<file path="config.mk">
export PLATFORM = ihp-sg13g2
export DESIGN_NAME = fetch_unit
export DESIGN_NICKNAME = d
export VERILOG_FILES = /design/src/rtl/fetch_unit_pkg.sv /design/src/rtl/fetch_unit.sv
export SDC_FILE = /design/constraint.sdc
export NUM_CORES = 1
export LEC_CHECK = 0
export BUFFER_PORTS_ARGS = -buffer_cell sg13g2_buf_4
export CAP_MARGIN = 15
export CORE_MARGIN = 24
export CORE_UTILIZATION = 45
export CTS_CLUSTER_DIAMETER = 60
export DETAILED_ROUTE_END_ITERATION = 16
export PLACE_DENSITY = 0.67
export SLEW_MARGIN = 20
export SYNTH_ARGS = -nofsm -noshare
export SYNTH_HDL_FRONTEND = slang
export SYNTH_SLANG_ARGS = --single-unit
</file>
<file path="constraint.sdc">
create_clock -name clk -period 7.1 [get_ports clk]
set_input_delay 0.71 -clock clk [delete_from_list [all_inputs] [get_ports clk]]
set_output_delay 0.71 -clock clk [all_outputs]
set_load 0.1 [all_outputs]
</file>
<file path="src/rtl/fetch_unit_pkg.sv">
// fetch_unit_pkg: shared pipeline types for the instruction fetch stage
package fetch_unit_pkg;

    localparam logic [63:0] PC_RESET_DEFAULT = 64'h8000_0000;

    typedef enum logic [1:0] {
        IDLE,
        REQ,
        DISCARD
    } fetch_state_t;

    typedef struct packed {
        logic        valid;
        logic [31:0] instr;
        logic [63:0] pc;
    } fetch_instr_t;

endpackage

</file>
<file path="src/rtl/fetch_unit.sv">
// fetch_unit: single-outstanding instruction fetch with one-entry skid and redirect discard
module fetch_unit
    import fetch_unit_pkg::*;
#(
    parameter logic [63:0] PC_RESET = PC_RESET_DEFAULT
) (
    input  logic        clk,
    input  logic        reset,
    input  logic        stall,
    input  logic        redirect,
    input  logic [63:0] redirect_pc,
    output logic        ireq_valid,
    output logic [63:0] ireq_addr,
    input  logic        iresp_data_ok,
    input  logic [31:0] iresp_data,
    output logic        out_valid,
    output logic [31:0] out_instr,
    output logic [63:0] out_pc,
    output logic        busy
);

    fetch_state_t state, nstate;
    logic [63:0]  pc, npc, req_addr;
    logic         load_req, take;
    fetch_instr_t out_r, skid;

    // State register
    always_ff @(posedge clk or posedge reset)
        if (reset) state <= IDLE;
        else state <= nstate;

    // Next state: a response always ends the transaction; a redirect without one must wait it out in DISCARD
    always_comb begin
        nstate = state == IDLE ? ((!stall && (redirect || !skid.valid)) ? REQ : IDLE)
               : iresp_data_ok ? (stall ? IDLE : REQ)
               : (state == REQ && redirect) ? DISCARD : state;
    end

    // Next pc, request-address load and word-acceptance decode
    always_comb begin
        npc      = redirect ? redirect_pc : (state == REQ && iresp_data_ok) ? req_addr + 64'd4 : pc;
        load_req = nstate == REQ && (state != REQ || iresp_data_ok);
        take     = state == REQ && iresp_data_ok && !redirect;
    end

    // Outputs: the bus sees only the latched request address, never the live pc
    always_comb begin
        ireq_valid = state != IDLE;
        ireq_addr  = req_addr;
        busy       = (state == REQ && !iresp_data_ok) || state == DISCARD;
        out_valid  = out_r.valid;
        out_instr  = out_r.instr;
        out_pc     = out_r.pc;
    end

    // Datapath: pc, request address, decode-facing output register and skid entry
    always_ff @(posedge clk or posedge reset)
        if (reset) begin
            pc       <= PC_RESET;
            req_addr <= PC_RESET;
            out_r    <= '0;
            skid     <= '0;
        end else begin
            pc <= npc;
            if (load_req) req_addr <= npc;
            if (redirect) begin
                out_r.valid <= 1'b0;
                skid.valid  <= 1'b0;
            end else if (!stall) begin
                if (skid.valid) begin
                    out_r      <= skid;
                    skid.valid <= 1'b0;
                end else if (take) out_r <= '{1'b1, iresp_data, req_addr};
                else out_r.valid <= 1'b0;
            end else if (take) begin
                assert (!skid.valid);
                skid <= '{1'b1, iresp_data, req_addr};
            end
        end

endmodule

</file>
==> metrics.md, run 1 <==
| Metric | Value |
|---|---|
| Clock Tree Buf Depth | 3 |
| Via count | approximately 13,000 |
| First-pass GRT wire length | 102,000 um |
| Total gr overflow | 0 |
| CP peak stage delay | 480 ps |
| Vias in the first global route | around 14,000 |
| WL final | 66,700 um |
| Antenna-violating nets left | 0 |
| Tap cells | 0 |
| Final setup viols | 0 |
| #FFs+latches synth | 324 |
| Initial DRC Count | 701 |
| Mapped Area | between 20,000 and 30,000 sq um |
| Die X | 304 um |
| Total Nets Final | ~2,100 |
| Core ar. | 64,800 sq um |
| Vias per cell | around 6.4 |
| Fin crit period | 2690 ps |
| Min-delay worst type | register to register |
| # H-tree levels | 3 |
| Final core occ | 55.3% |
| WL Metal2 | 33,500 um |
| CTS tree | done |
| CP Max Fanout | 8 |
| # IOs | 264 |
| F_max | about 370 MHz |
| WL per Instance | around 33 um |
| Largest net degree at the start of global routing | 9 |
| Remaining DRCs | 0 |
| Seq/Total Area, Yosys | 53.8% |
| Post-Route Setup TNS | 0 ps |
| Worst EP arrival | 2880 ps |
| CTS Root Buffer Type | buf_8 |
| Initial antenna violation count | 0 |
| Buffers & Inverters on Critical Path | 7 |
| RSZ-0062 raised after global routing | no |
| Synth warn | 1 |
| Peak supply drop | 3.64 mV |
| Final hold vios | 0 |
| Power density cells | 213 nW/um^2 |
| Postcts setup bufs | 0 |
| Worst slew margin | 75.8% |
| Tcrit/Tclk final | between 30% and 40% |
| Leakage | 2090 nW |
| Max Clock Skew | between 10 and 15 ps |
| Initial Util | ~46% |
| TritonCTS Buffers | 54 |
| CTS resizes | 0 |
| Final RePlAce weighted congestion | 0.556 |
| Dpl hpwl | between 50,000 and 60,000 um |
| Ys flop type | dfrbpq_1 |
| DIE AREA | 92,500 sq um |
| Max-fanout violation count | 0 |
| Final max-slew violation count | 0 |
| # rows | 67 |
| Most frequent cells in the layout | 324 x dfrbpq_1, 263 x buf_4, 241 x a21oi_1 |
| Clock transition at path regs | 30 ps |
| Worst Path Required | 7290 ps |
| Worst Setup Path Type | primary input to register |
| CP top delay family | buffers and inverters |
| Pre-antenna DRT Iters | 4 |
| Final hold slack | 306 ps |
| Share of layout cells above drive strength 1 | 16.6% |
| Die height | 304 um |
| Crit path cell chain | buf_4 -> and3_1 -> nor2_1 -> nor3_1 -> buf_1 -> buf_1 -> buf_1 -> buf_1 -> buf_1 -> buf_1 -> nor2_1 -> a21oi_1 |
| Clk sinks | 324 |
| Port-buffer cells | 263 |
| Actual slew at the worst max-slew pin | 606 ps |
| Area grow syn2layout | 21.3% |
| DR WL Metal3 | 31,900 um |
| Critical Path Start Type | primary input |
| Mapped Nets | 1,757 |
| Netlist cell types | 31 |
| Commonest non-fill, non-tap cell in the layout | dfrbpq_1 |
| GRT Total Usage | 9.26% |
| Most Frequent Cell on Critical Path | buf_1 |
| CP max-delay cell | nor3_1 |
| Outcome | finished clean |
| Hold_buf cts | 0 |
| Gate Count Post-Synth | 1,656 |
| Worst setup EP type | register |
| Synthesized area per cell | roughly 18 sq um |
| Metal4 wire length | 1350 um |
| Ant diodes | 0 |
| Clock Latency Late Sink | 320 ps |
| Fillers | 3,386 |
| Max Cap Viol | 0 |
path summary, 6_finish.rpt:
kind	slack [ps]	endpoint	cells past startpoint	startpoint
setup / recovery	4410	out_instr[2]	12	iresp_data_ok
hold / removal	310	out_pc[31]	2	out_pc[31]
setup reg to reg	4600	out_instr[2]	12	state[1]
hold reg to reg	310	out_pc[31]	2	out_pc[31]
max in group asynchronous	4640	out_instr[4]	9	reset
min in group asynchronous	760	out_valid	2	reset
flip-flops by register name (all words and copies together) (netlist names):
register and count:
skid 97, ireq_addr 64, out_pc 64, pc 64, out_instr 32, state 2
out_valid 1
final cells by class:
type / instances / area, sq um / share of cell area [%]
Sequential cell: 324 / 15900 / 44.3
Multi-Input combinational cell: 1131 / 11800 / 33.0
Timing Repair Buffer: 479 / 5390 / 15.0
Clock buffer: 60 / 2460 / 6.87
Inverter: 35 / 191 / 0.532
Clock inverter: 13 / 96.2 / 0.268
kinds of logic after synthesis:
kind of cell,count (synthesis),synth area share [%]
DFF,324,53.8
muxes,147,9.03
AOI/OAI and AO/OA,406,13.2
buffers and inverters,201,6.19
and+or+nand+nor,546,16.2
xor gates and xnor gates,32,1.57
metrics by stage:
step                setup slack, ps  cells  total power [mW]  area [sq um]
detailed placement             4090   1969              5.99         33300
finish                         4410   2042              7.64         35800
global route                   4160   2042              7.90         35800
CTS                            4440   2042              7.67         35800
global placement               4170   1969              5.96         33300
floorplan                       722   1656              5.37         29500
cell usage after synthesis (22+ instances only):
master / n / area (sq um)
and2_1: 31 / 281
a21o_1: 22 / 279
nand3_1: 30 / 272
buf_2: 41 / 372
nand4_1: 24 / 261
a21oi_1: 241 / 2190
mux2_1: 147 / 2670
buf_1: 93 / 675
dfrbpq_1: 324 / 15900
nor2_1: 181 / 1310
inv_1: 35 / 191
a22oi_1: 33 / 358
o21ai_1: 96 / 871
nand2_1: 75 / 544
nor2b_1: 106 / 962
where the power goes:
group | total [mW] | switching [mW] | internal, mW
Sequential | 3.58 | 0.306 | 3.27
Clock | 1.68 | 0.567 | 1.11
Combinational | 2.39 | 1.65 | 0.733
worst register-to-register path: stages, from the launching register on:
cell and delay, ps:
dfrbpq_1 220, inv_1 60, and3_1 180, nor2_1 70, nor3_1 480, buf_1 270, buf_1 210, buf_1 200
buf_1 170, buf_1 180, buf_1 190, nor2_1 60, a21oi_1 70
routing by layer:
layer | vias up | GRT usage, % | part of all wire [%]
Metal1 | 6718 | - | -
Metal2 | 6178 | 21.7 | 50
Metal3 | 229 | 15.9 | 48
Metal4 | 5 | 0.0825 | 2.0
Metal5 | - | 0 | 0.049
No activity file was read; power rests on OpenSTA's default activity.
==> run 2: changes to the inputs <==
--- a/config.mk
+++ b/config.mk
@@ -5,6 +5,7 @@
 export SDC_FILE = /design/constraint.sdc
 export NUM_CORES = 1
 export LEC_CHECK = 0
+export ABC_AREA = 1
 export BUFFER_PORTS_ARGS = -buffer_cell sg13g2_buf_4
 export CAP_MARGIN = 15
 export CORE_MARGIN = 24
==> constraint.sdc (replaced) <==
create_clock -name clk -period 2.6 [get_ports clk]
set_input_delay 0.26 -clock clk [delete_from_list [all_inputs] [get_ports clk]]
set_output_delay 0.26 -clock clk [all_outputs]
set_load 0.1 [all_outputs]
==> metrics.md, run 2 <==
| Metric | Value |
|---|---|
| Total Power | 22.3 mW (+190%) |
| Int Pwr | 14.5 mW (+180%) |
| Ant diodes | 0 (unchanged) |
| Antenna-violating nets left | 0 (unchanged) |
| F_max | 394 MHz |
| Port-buffer cells | 263 (unchanged) |
| Largest register by flop count | skid |
| Outcome | finished clean |
| TritonCTS Buffers | 54 (unchanged) |
| Combinational power share | 34.1% (+2.9 points) |
| Synth warn | 1 (unchanged) |
| Most frequent cells after synthesis | 324 x dfrbpq_1, 269 x nand2_1, 231 x o21ai_1, 164 x inv_1, 155 x a21oi_1 |
| Hold_buf cts | 0 (unchanged) |
| Clock Latency Late Sink | 320 ps (about the same) |
| Remaining DRCs | 0 (unchanged) |
| Max Clock Skew | 8.58 ps (-5.26 ps) |
| Largest family of logic cells by synthesized area | simple AND/OR/NAND/NOR gates |
| Worst Setup Path Type | register to register |
| Netlist cell types | 32 (+3.2%) |
| Flop pwr share | 45.5% (-1.3 points) |
| Core ar. | 59,800 sq um (-7.7%) |
| CTS tree | done |
| CP max-delay cell | dfrbpq_2 |
| Min-delay worst type | primary input to register |
| WL final | 62,300 um (-6.7%) |
| Dpl hpwl | 49,300 um (-6.5%) |
| Total Nets Final | 2,217 (+4.3%) |
| Peak supply drop | 14.4 mV (+300%) |
| GRT Total Usage | 9.07% (-0.19 points) |
| # rows | 64 (-4.5%) |
| Worst Path Required | 2790 ps (-4500 ps) |
| Final core occ | 58.8% (+3.5 points) |
| CTS Root Buffer Type | buf_8 |
| Seq/Total Area, Yosys | 57.6% (+3.9 points) |
| Clk pwr share | 20.4% (-1.6 points) |
| Actual slew at the worst max-slew pin | 388 ps (-218 ps) |
| Number of flip-flops in the largest register | 97 (unchanged) |
| Vias in the first global route | 13,200 (-4.2%) |
| Largest net degree at the start of global routing | 9 (unchanged) |
| Mapped Nets | 1,743 (-0.80%) |
| Pre-antenna DRT Iters | 4 (unchanged) |
| Max Cap Viol | 0 (unchanged) |
| Worst setup EP type | register |
| Most numerous cell in the Yosys netlist | dfrbpq_1 |
| Via count | 12,800 (-2.2%) |
| Clk sinks | 324 (unchanged) |
| Metal4 wire length | 1060 um (-22%) |
| Gate Count Post-Synth | 1,642 (-0.85%) |
| Crit path cell chain | nand2_2 -> nor3_2 -> nand4_1 -> buf_2 -> nor3_2 -> nand3_1 -> nor3_2 -> nand3_1 -> nor3_2 -> nand2_1 -> nor2b_2 -> buf_2 -> nand2b_2 -> nor2_2 -> nand2_2 -> xnor2_1 -> nor2_1 -> o21ai_1 -> buf_1 |
| Post-synthesis mux area share | 6.32% (-2.7 points) |
| Tcrit/Tclk final | roughly 100% |
| Tap cells | 0 (unchanged) |
| Area grow syn2layout | 27.6% |
| Synth top area cells | dfrbpq_1 58%, o21ai_1 7.6%, nand2_1 7.1% |
| First-pass GRT wire length | 94,100 um (-7.4%) |
| Initial Util | 46.1% (+0.48 points) |
| Xor and xnor area share after synthesis | 0.685% (-0.89 points) |
| Vias per cell | 6.01 (-6.5%) |
| #FFs+latches synth | 324 (unchanged) |
| WL Metal2 | 32,600 um (-2.6%) |
| Final setup viols | 0 (unchanged) |
| RSZ-0062 raised after global routing | yes |
| CP peak stage delay | 190 ps (-290 ps) |
| Commonest non-fill, non-tap cell in the layout | dfrbpq_1 |
| Ys flop type | dfrbpq_1 |
| Initial DRC Count | 650 (-7.3%) |
| Worst R2R Setup Slack | 60 ps (-4540 ps) |
| WL per Instance | 29.1 um (-11%) |
| Initial antenna violation count | 0 (unchanged) |
| Compound-Gate Fraction of Synth Area | 13.9% (+0.69 points) |
| Total gr overflow | 0 (unchanged) |
| Worst slew margin | 84.5% (+8.7 points) |
| Final max-slew violation count | 0 (unchanged) |
| Critical Path Start Type | register |
| Fin crit period | 2540 ps |
| Sw frac | 35.1% (+2.0 points) |
| Share of layout cells above drive strength 1 | 18.7% (+2.1 points) |
| # IOs | 264 (unchanged) |
| Cell taking the most area after synthesis | dfrbpq_1 |
| CP Max Fanout | 6 (-2) |
| Most Frequent Cell on Critical Path | nor3_2 |
| Register Area | 15,900 sq um (about the same) |
| Worst EP arrival | 2730 ps (-150 ps) |
| Power density cells | 636 nW/um^2 (+200%) |
| Fillers | 3,116 (-8.0%) |
| Sw power | 7.84 mW (+210%) |
| Leakage | 1800 nW (-14%) |
| Simple-Gate Fraction of Synth Area | 15.1% (-1.1 points) |
| # H-tree levels | 3 (unchanged) |
| Most frequent cells in the layout | 321 x dfrbpq_1, 265 x buf_4, 260 x nand2_1 |
| DR WL Metal3 | 28,700 um (-10%) |
| Clock Tree Buf Depth | 3 (unchanged) |
| Mapped Area | 27,500 sq um (-6.7%) |
| Max-fanout violation count | 0 (unchanged) |
| Post-Route Setup TNS | 0 ps (unchanged) |
| Clock transition at path regs | 30 ps (about the same) |
| Synthesized area per cell | 16.8 sq um (-5.9%) |
| Final hold vios | 0 (unchanged) |
| DIE AREA | 87,300 sq um (-5.7%) |
| Die X | 295 um (-2.9%) |
| Die height | 295 um (-2.9%) |
| Multi-input gate area | 10000 sq um (-15%) |
| Share of the synthesized area in the top cell type | 57.6% (+3.9 points) |
| Final RePlAce weighted congestion | 0.547 (-1.7%) |
-- run 2: logic make-up after synthesis --
family          Yosys count
mux                      96
xor+xnor                 13
compound gates          414
simple gates            528
flops                   324
buf+inv                 267
-- run 2: power groups by stage --
stage	sequential (mW)	combinational [mW]	clock, mW
final	10.2	7.62	4.57
after global routing	10.3	8.05	4.80
after CTS	10.2	7.65	4.61
after detailed placement	10.2	7.62	0
after global placement	10.2	7.57	0
after floorplan	13.6	1.85	0
-- run 2: path summary, 6_finish.rpt --
path / to / depth (start not counted) / start
worst max-delay path: pc[48] / 19 / ireq_addr[2]
worst min-delay path: state[1] / 2 / iresp_data_ok
worst max register to register: pc[48] / 19 / ireq_addr[2]
worst min register to register: skid[31] / 1 / ireq_addr[31]
max in group asynchronous: out_pc[41] / 6 / reset
min in group asynchronous: out_pc[9] / 2 / reset
-- run 2: final cells by class --
type / count / share of cell area (%)
Clock buffer: 60 / 7.00
Clock inverter: 17 / 0.315
Inverter: 169 / 2.70
Multi-Input combinational cell: 1051 / 28.4
Sequential cell: 324 / 45.2
Timing Repair Buffer: 516 / 16.4
-- run 2: through the flow --
stage / std cells / setup slack (ps) / hold slack, ps / cell area (sq um)
3_5_place_dp: 2012 / -63.4 / 282 / 32100
6_report: 2137 / 64.3 / 75.5 / 35100
2_1_floorplan: 1642 / 113 / 262 / 27500
4_1_cts: 2092 / 7.59 / 42.2 / 34700
3_3_place_gp: 2012 / 30.8 / 277 / 32100
5_1_grt: 2137 / -133 / 28.5 / 35100
-- run 2: per-layer routing --
| layer | track usage [%] | vias up | part of all wire (%) |
|---|---|---|---|
| Metal5 | 0 | - | 0 |
| Metal4 | 0 | 0 | 1.7 |
| Metal3 | 15.3 | 194 | 46 |
| Metal2 | 21.6 | 6008 | 52 |
| Metal1 | - | 6643 | - |
-- run 2: worst max-delay path, delay by kind of cell, from the launching register on --
| kind | cells | cell delay [ps] |
|---|---|---|
| compound gates | 1 | 140 |
| flops | 1 | 190 |
| xor+xnor | 1 | 80 |
| buf+inv | 3 | 360 |
| simple gates | 14 | 1630 |
-- run 2: repair_timing --
item	4_1_cts	5_1_grt
endpoints found under the setup margin	9	52
gates resized for setup	0	23
pin swaps	3	20
setup buffers	3	45
==> run 3: changes to the inputs <==
--- a/config.mk
+++ b/config.mk
@@ -6,8 +6,7 @@
 export NUM_CORES = 1
 export LEC_CHECK = 0
 export ABC_AREA = 1
-export BUFFER_PORTS_ARGS = -buffer_cell sg13g2_buf_4
-export CAP_MARGIN = 15
+export BUFFER_PORTS_ARGS = -buffer_cell sg13g2_buf_1
 export CORE_MARGIN = 24
 export CORE_UTILIZATION = 45
 export CTS_CLUSTER_DIAMETER = 60
==> constraint.sdc (replaced) <==
create_clock -name clk -period 2.35 [get_ports clk]
set_input_delay 0.235 -clock clk [delete_from_list [all_inputs] [get_ports clk]]
set_output_delay 0.235 -clock clk [all_outputs]
set_load 0.1 [all_outputs]
==> metrics.md, run 3 (synthesis results as in run 2) <==
| Metric | Value |
|---|---|
| CTS Root Buffer Type | buf_8 |
| Clock Tree Buf Depth | 3 (unchanged) |
| Antenna-violating nets left | 0 (unchanged) |
| # H-tree levels | 3 (unchanged) |
| Most frequent cells in the layout | 500 x buf_1, 322 x dfrbpq_1, 253 x nand2_1 |
| Initial antenna violation count | 0 (unchanged) |
| Dpl cells | 2,046 (+1.7%) |
| Final hold vios | 0 (unchanged) |
| Sw frac | 36.1% (+1.0 points) |
| Sw power | 8.61 mW (+9.8%) |
| Initial DRC Count | 682 (+4.9%) |
| Critical Path Start Type | register |
| Post-Route Setup TNS | -6.72 ps (-6.72 ps) |
| Ant diodes | 0 (unchanged) |
| Clock Latency Late Sink | 320 ps (about the same) |
| Peak supply drop | 40.6 mV (+180%) |
| WL final | 62,000 um (-0.53%) |
| Max Clock Skew | 12.0 ps (+3.44 ps) |
| RSZ-0062 raised after global routing | yes |
| Total Power | 23.8 mW (+6.7%) |
| WL per Instance | 28.9 um (-0.99%) |
| Via count | 12,800 (-0.093%) |
| Non-Filler Instances | 2,147 (+0.47%) |
| Dpl hpwl | 49,100 um (-0.41%) |
| Share of layout cells above drive strength 1 | 7.17% (-11 points) |
| Final RePlAce weighted congestion | 0.545 (-0.27%) |
| Violated checks | negative setup slack |
| Max Cap Viol | 0 (unchanged) |
| # rows | 64 (unchanged) |
| Core ar. | 59,800 sq um (unchanged) |
| Int Pwr | 15.2 mW (+5.0%) |
| Clk sinks | 324 (unchanged) |
| Vias per cell | 5.98 (-0.56%) |
| Pre-antenna DRT Iters | 4 (unchanged) |
| Actual slew at the worst max-slew pin | 495 ps (+107 ps) |
| Final max-slew violation count | 0 (unchanged) |
| CTS tree | done |
| Flop pwr share | 46.8% (+1.3 points) |
| First-pass GRT wire length | 93,500 um (-0.60%) |
| DP Area | 30,600 sq um (-4.8%) |
| Tap cells | 0 (unchanged) |
| Number of flip-flops in the largest register | 97 (unchanged) |
| Commonest non-fill, non-tap cell in the layout | buf_1 |
| Port-buffer cells | 263 (unchanged) |
| Remaining DRCs | 0 (unchanged) |
| Post-route setup slack | -6.72 ps (-71.0 ps) |
| Leakage | 1840 nW (+2.2%) |
| Worst setup EP type | register |
| Total Nets Final | 2,233 (+0.72%) |
| Tcrit/Tclk final | 100% (+2.8 points) |
| CP Max Fanout | 4 (-2) |
| TritonCTS Buffers | 53 (-1.9%) |
| Worst Setup Path Type | register to register |
| Largest net degree at the start of global routing | 9 (unchanged) |
| Final hold slack | 48.4 ps (-27.1 ps) |
| Worst R2R Setup Slack | -7 ps (-70 ps) |
| Clk pwr share | 21.4% (+1.0 points) |
| Vias in the first global route | 13,200 (-0.52%) |
| GRT Total Usage | 9.00% (-0.069 points) |
| Worst slew margin | 80.3% (-4.3 points) |
| Fillers | 3,267 (+4.8%) |
| Combinational power share | 31.8% (-2.3 points) |
| DIE AREA | 87,300 sq um (unchanged) |
| Initial Util | 46.1% (unchanged) |
| Die height | 295 um (unchanged) |
| Final setup viols | 1 (+1) |
| # IOs | 264 (unchanged) |
| Die X | 295 um (unchanged) |
| Worst EP arrival | 2560 ps (-170 ps) |
| Hold_buf cts | 0 (unchanged) |
| Power density cells | 712 nW/um^2 (+12%) |
| Clock transition at path regs | 30 ps (about the same) |
| Fin crit period | 2360 ps (-179 ps) |
| Worst Path Required | 2550 ps (-240 ps) |
| Min-delay worst type | primary input to register |
| Total gr overflow | 0 (unchanged) |
| Outcome | finished, violations left |
| Area grow syn2layout | 21.6% |
| F_max | 424 MHz (+7.6%) |
| Final instance area | 33,500 sq um (-4.7%) |
| Largest register by flop count | skid |
| Max-fanout violation count | 0 (unchanged) |
[run 3: cell count changes in the layout (fill, tap and decap cells not counted), moves of 2 or more]
cell,previous run,this run
buf_2,17,22
inv_4,5,3
nor2_1,138,135
nor2_2,5,8
buf_4,265,2
buf_16,48,50
a21oi_2,1,3
nand2_1,260,253
buf_8,15,19
a21oi_1,154,152
inv_1,170,165
nand2_2,15,22
buf_1,231,500
[run 3: worst paths after layout]
| path | startpoint | endpoint | cells past startpoint |
|---|---|---|---|
| setup / recovery | ireq_addr[2] | ireq_addr[48] | 19 |
| hold / removal | iresp_data_ok | state[1] | 2 |
| setup reg to reg | ireq_addr[2] | ireq_addr[48] | 19 |
| hold reg to reg | ireq_addr[31] | skid[31] | 1 |
| max in group asynchronous | reset | pc[20] | 6 |
| min in group asynchronous | reset | ireq_addr[62] | 3 |
[run 3: per-stage QoR]
step                      worst slack, ps  util [%]
after floorplan                      -137         -
after global placement               8.82      51.1
after detailed placement            -67.7      51.1
after CTS                            24.1      55.4
after global routing                 -281      56.0
final                               -6.72      56.0
[run 3: cell type report]
type | count | area (sq um) | share of cell area [%]
timing repair buffer | 533 | 4070 | 12.2
clock inverter | 10 | 63.5 | 0.190
sequential | 324 | 15900 | 47.4
multi-input combinational | 1051 | 10000 | 30.0
clock buffer | 60 | 2500 | 7.48
inverter | 169 | 947 | 2.83
[run 3: power by group through the flow]
stage          sequential [mW]  clock (mW)  combinational (mW)
6_report                  11.1        5.11                7.58
5_1_grt                   11.3        5.34                8.05
4_1_cts                   11.2        5.14                7.62
3_5_place_dp              11.2           0                7.58
3_3_place_gp              11.2           0                7.52
2_1_floorplan             15.1           0                2.04
[run 3: critical path, cell delays in order, from the launching register on]
cell and delay [ps]:
dfrbpq_2 190, nand2_2 80, nor3_2 140, nand4_1 170
nor3_2 130, nand3_1 120, nor3_2 150, nand3_1 150
nor3_2 180, nand2_2 90, nor2b_2 120, buf_8 110
nand2b_1 80, nor2_2 110, nand2_2 60, xnor2_1 70
nor2_1 40, o21ai_1 130, nand2_1 80, nand2_1 40
[run 3: per-layer routing]
metal   vias up  wire (um)  share of wire (%)  GRT usage, %
Metal1     6669          -                  -             -
Metal2     5971      32200                 52          21.6
Metal3      193      28500                 46          15.0
Metal4        0       1250                2.0        0.0869
Metal5        -          0                  0             0
[run 3: what timing repair did]
action / CTS / global route
setup endpoints to repair: 9 / 57
setup buffers: 3 / 30
pin swaps: 3 / 34
cloned: 0 / 0
resized for setup: 0 / 37
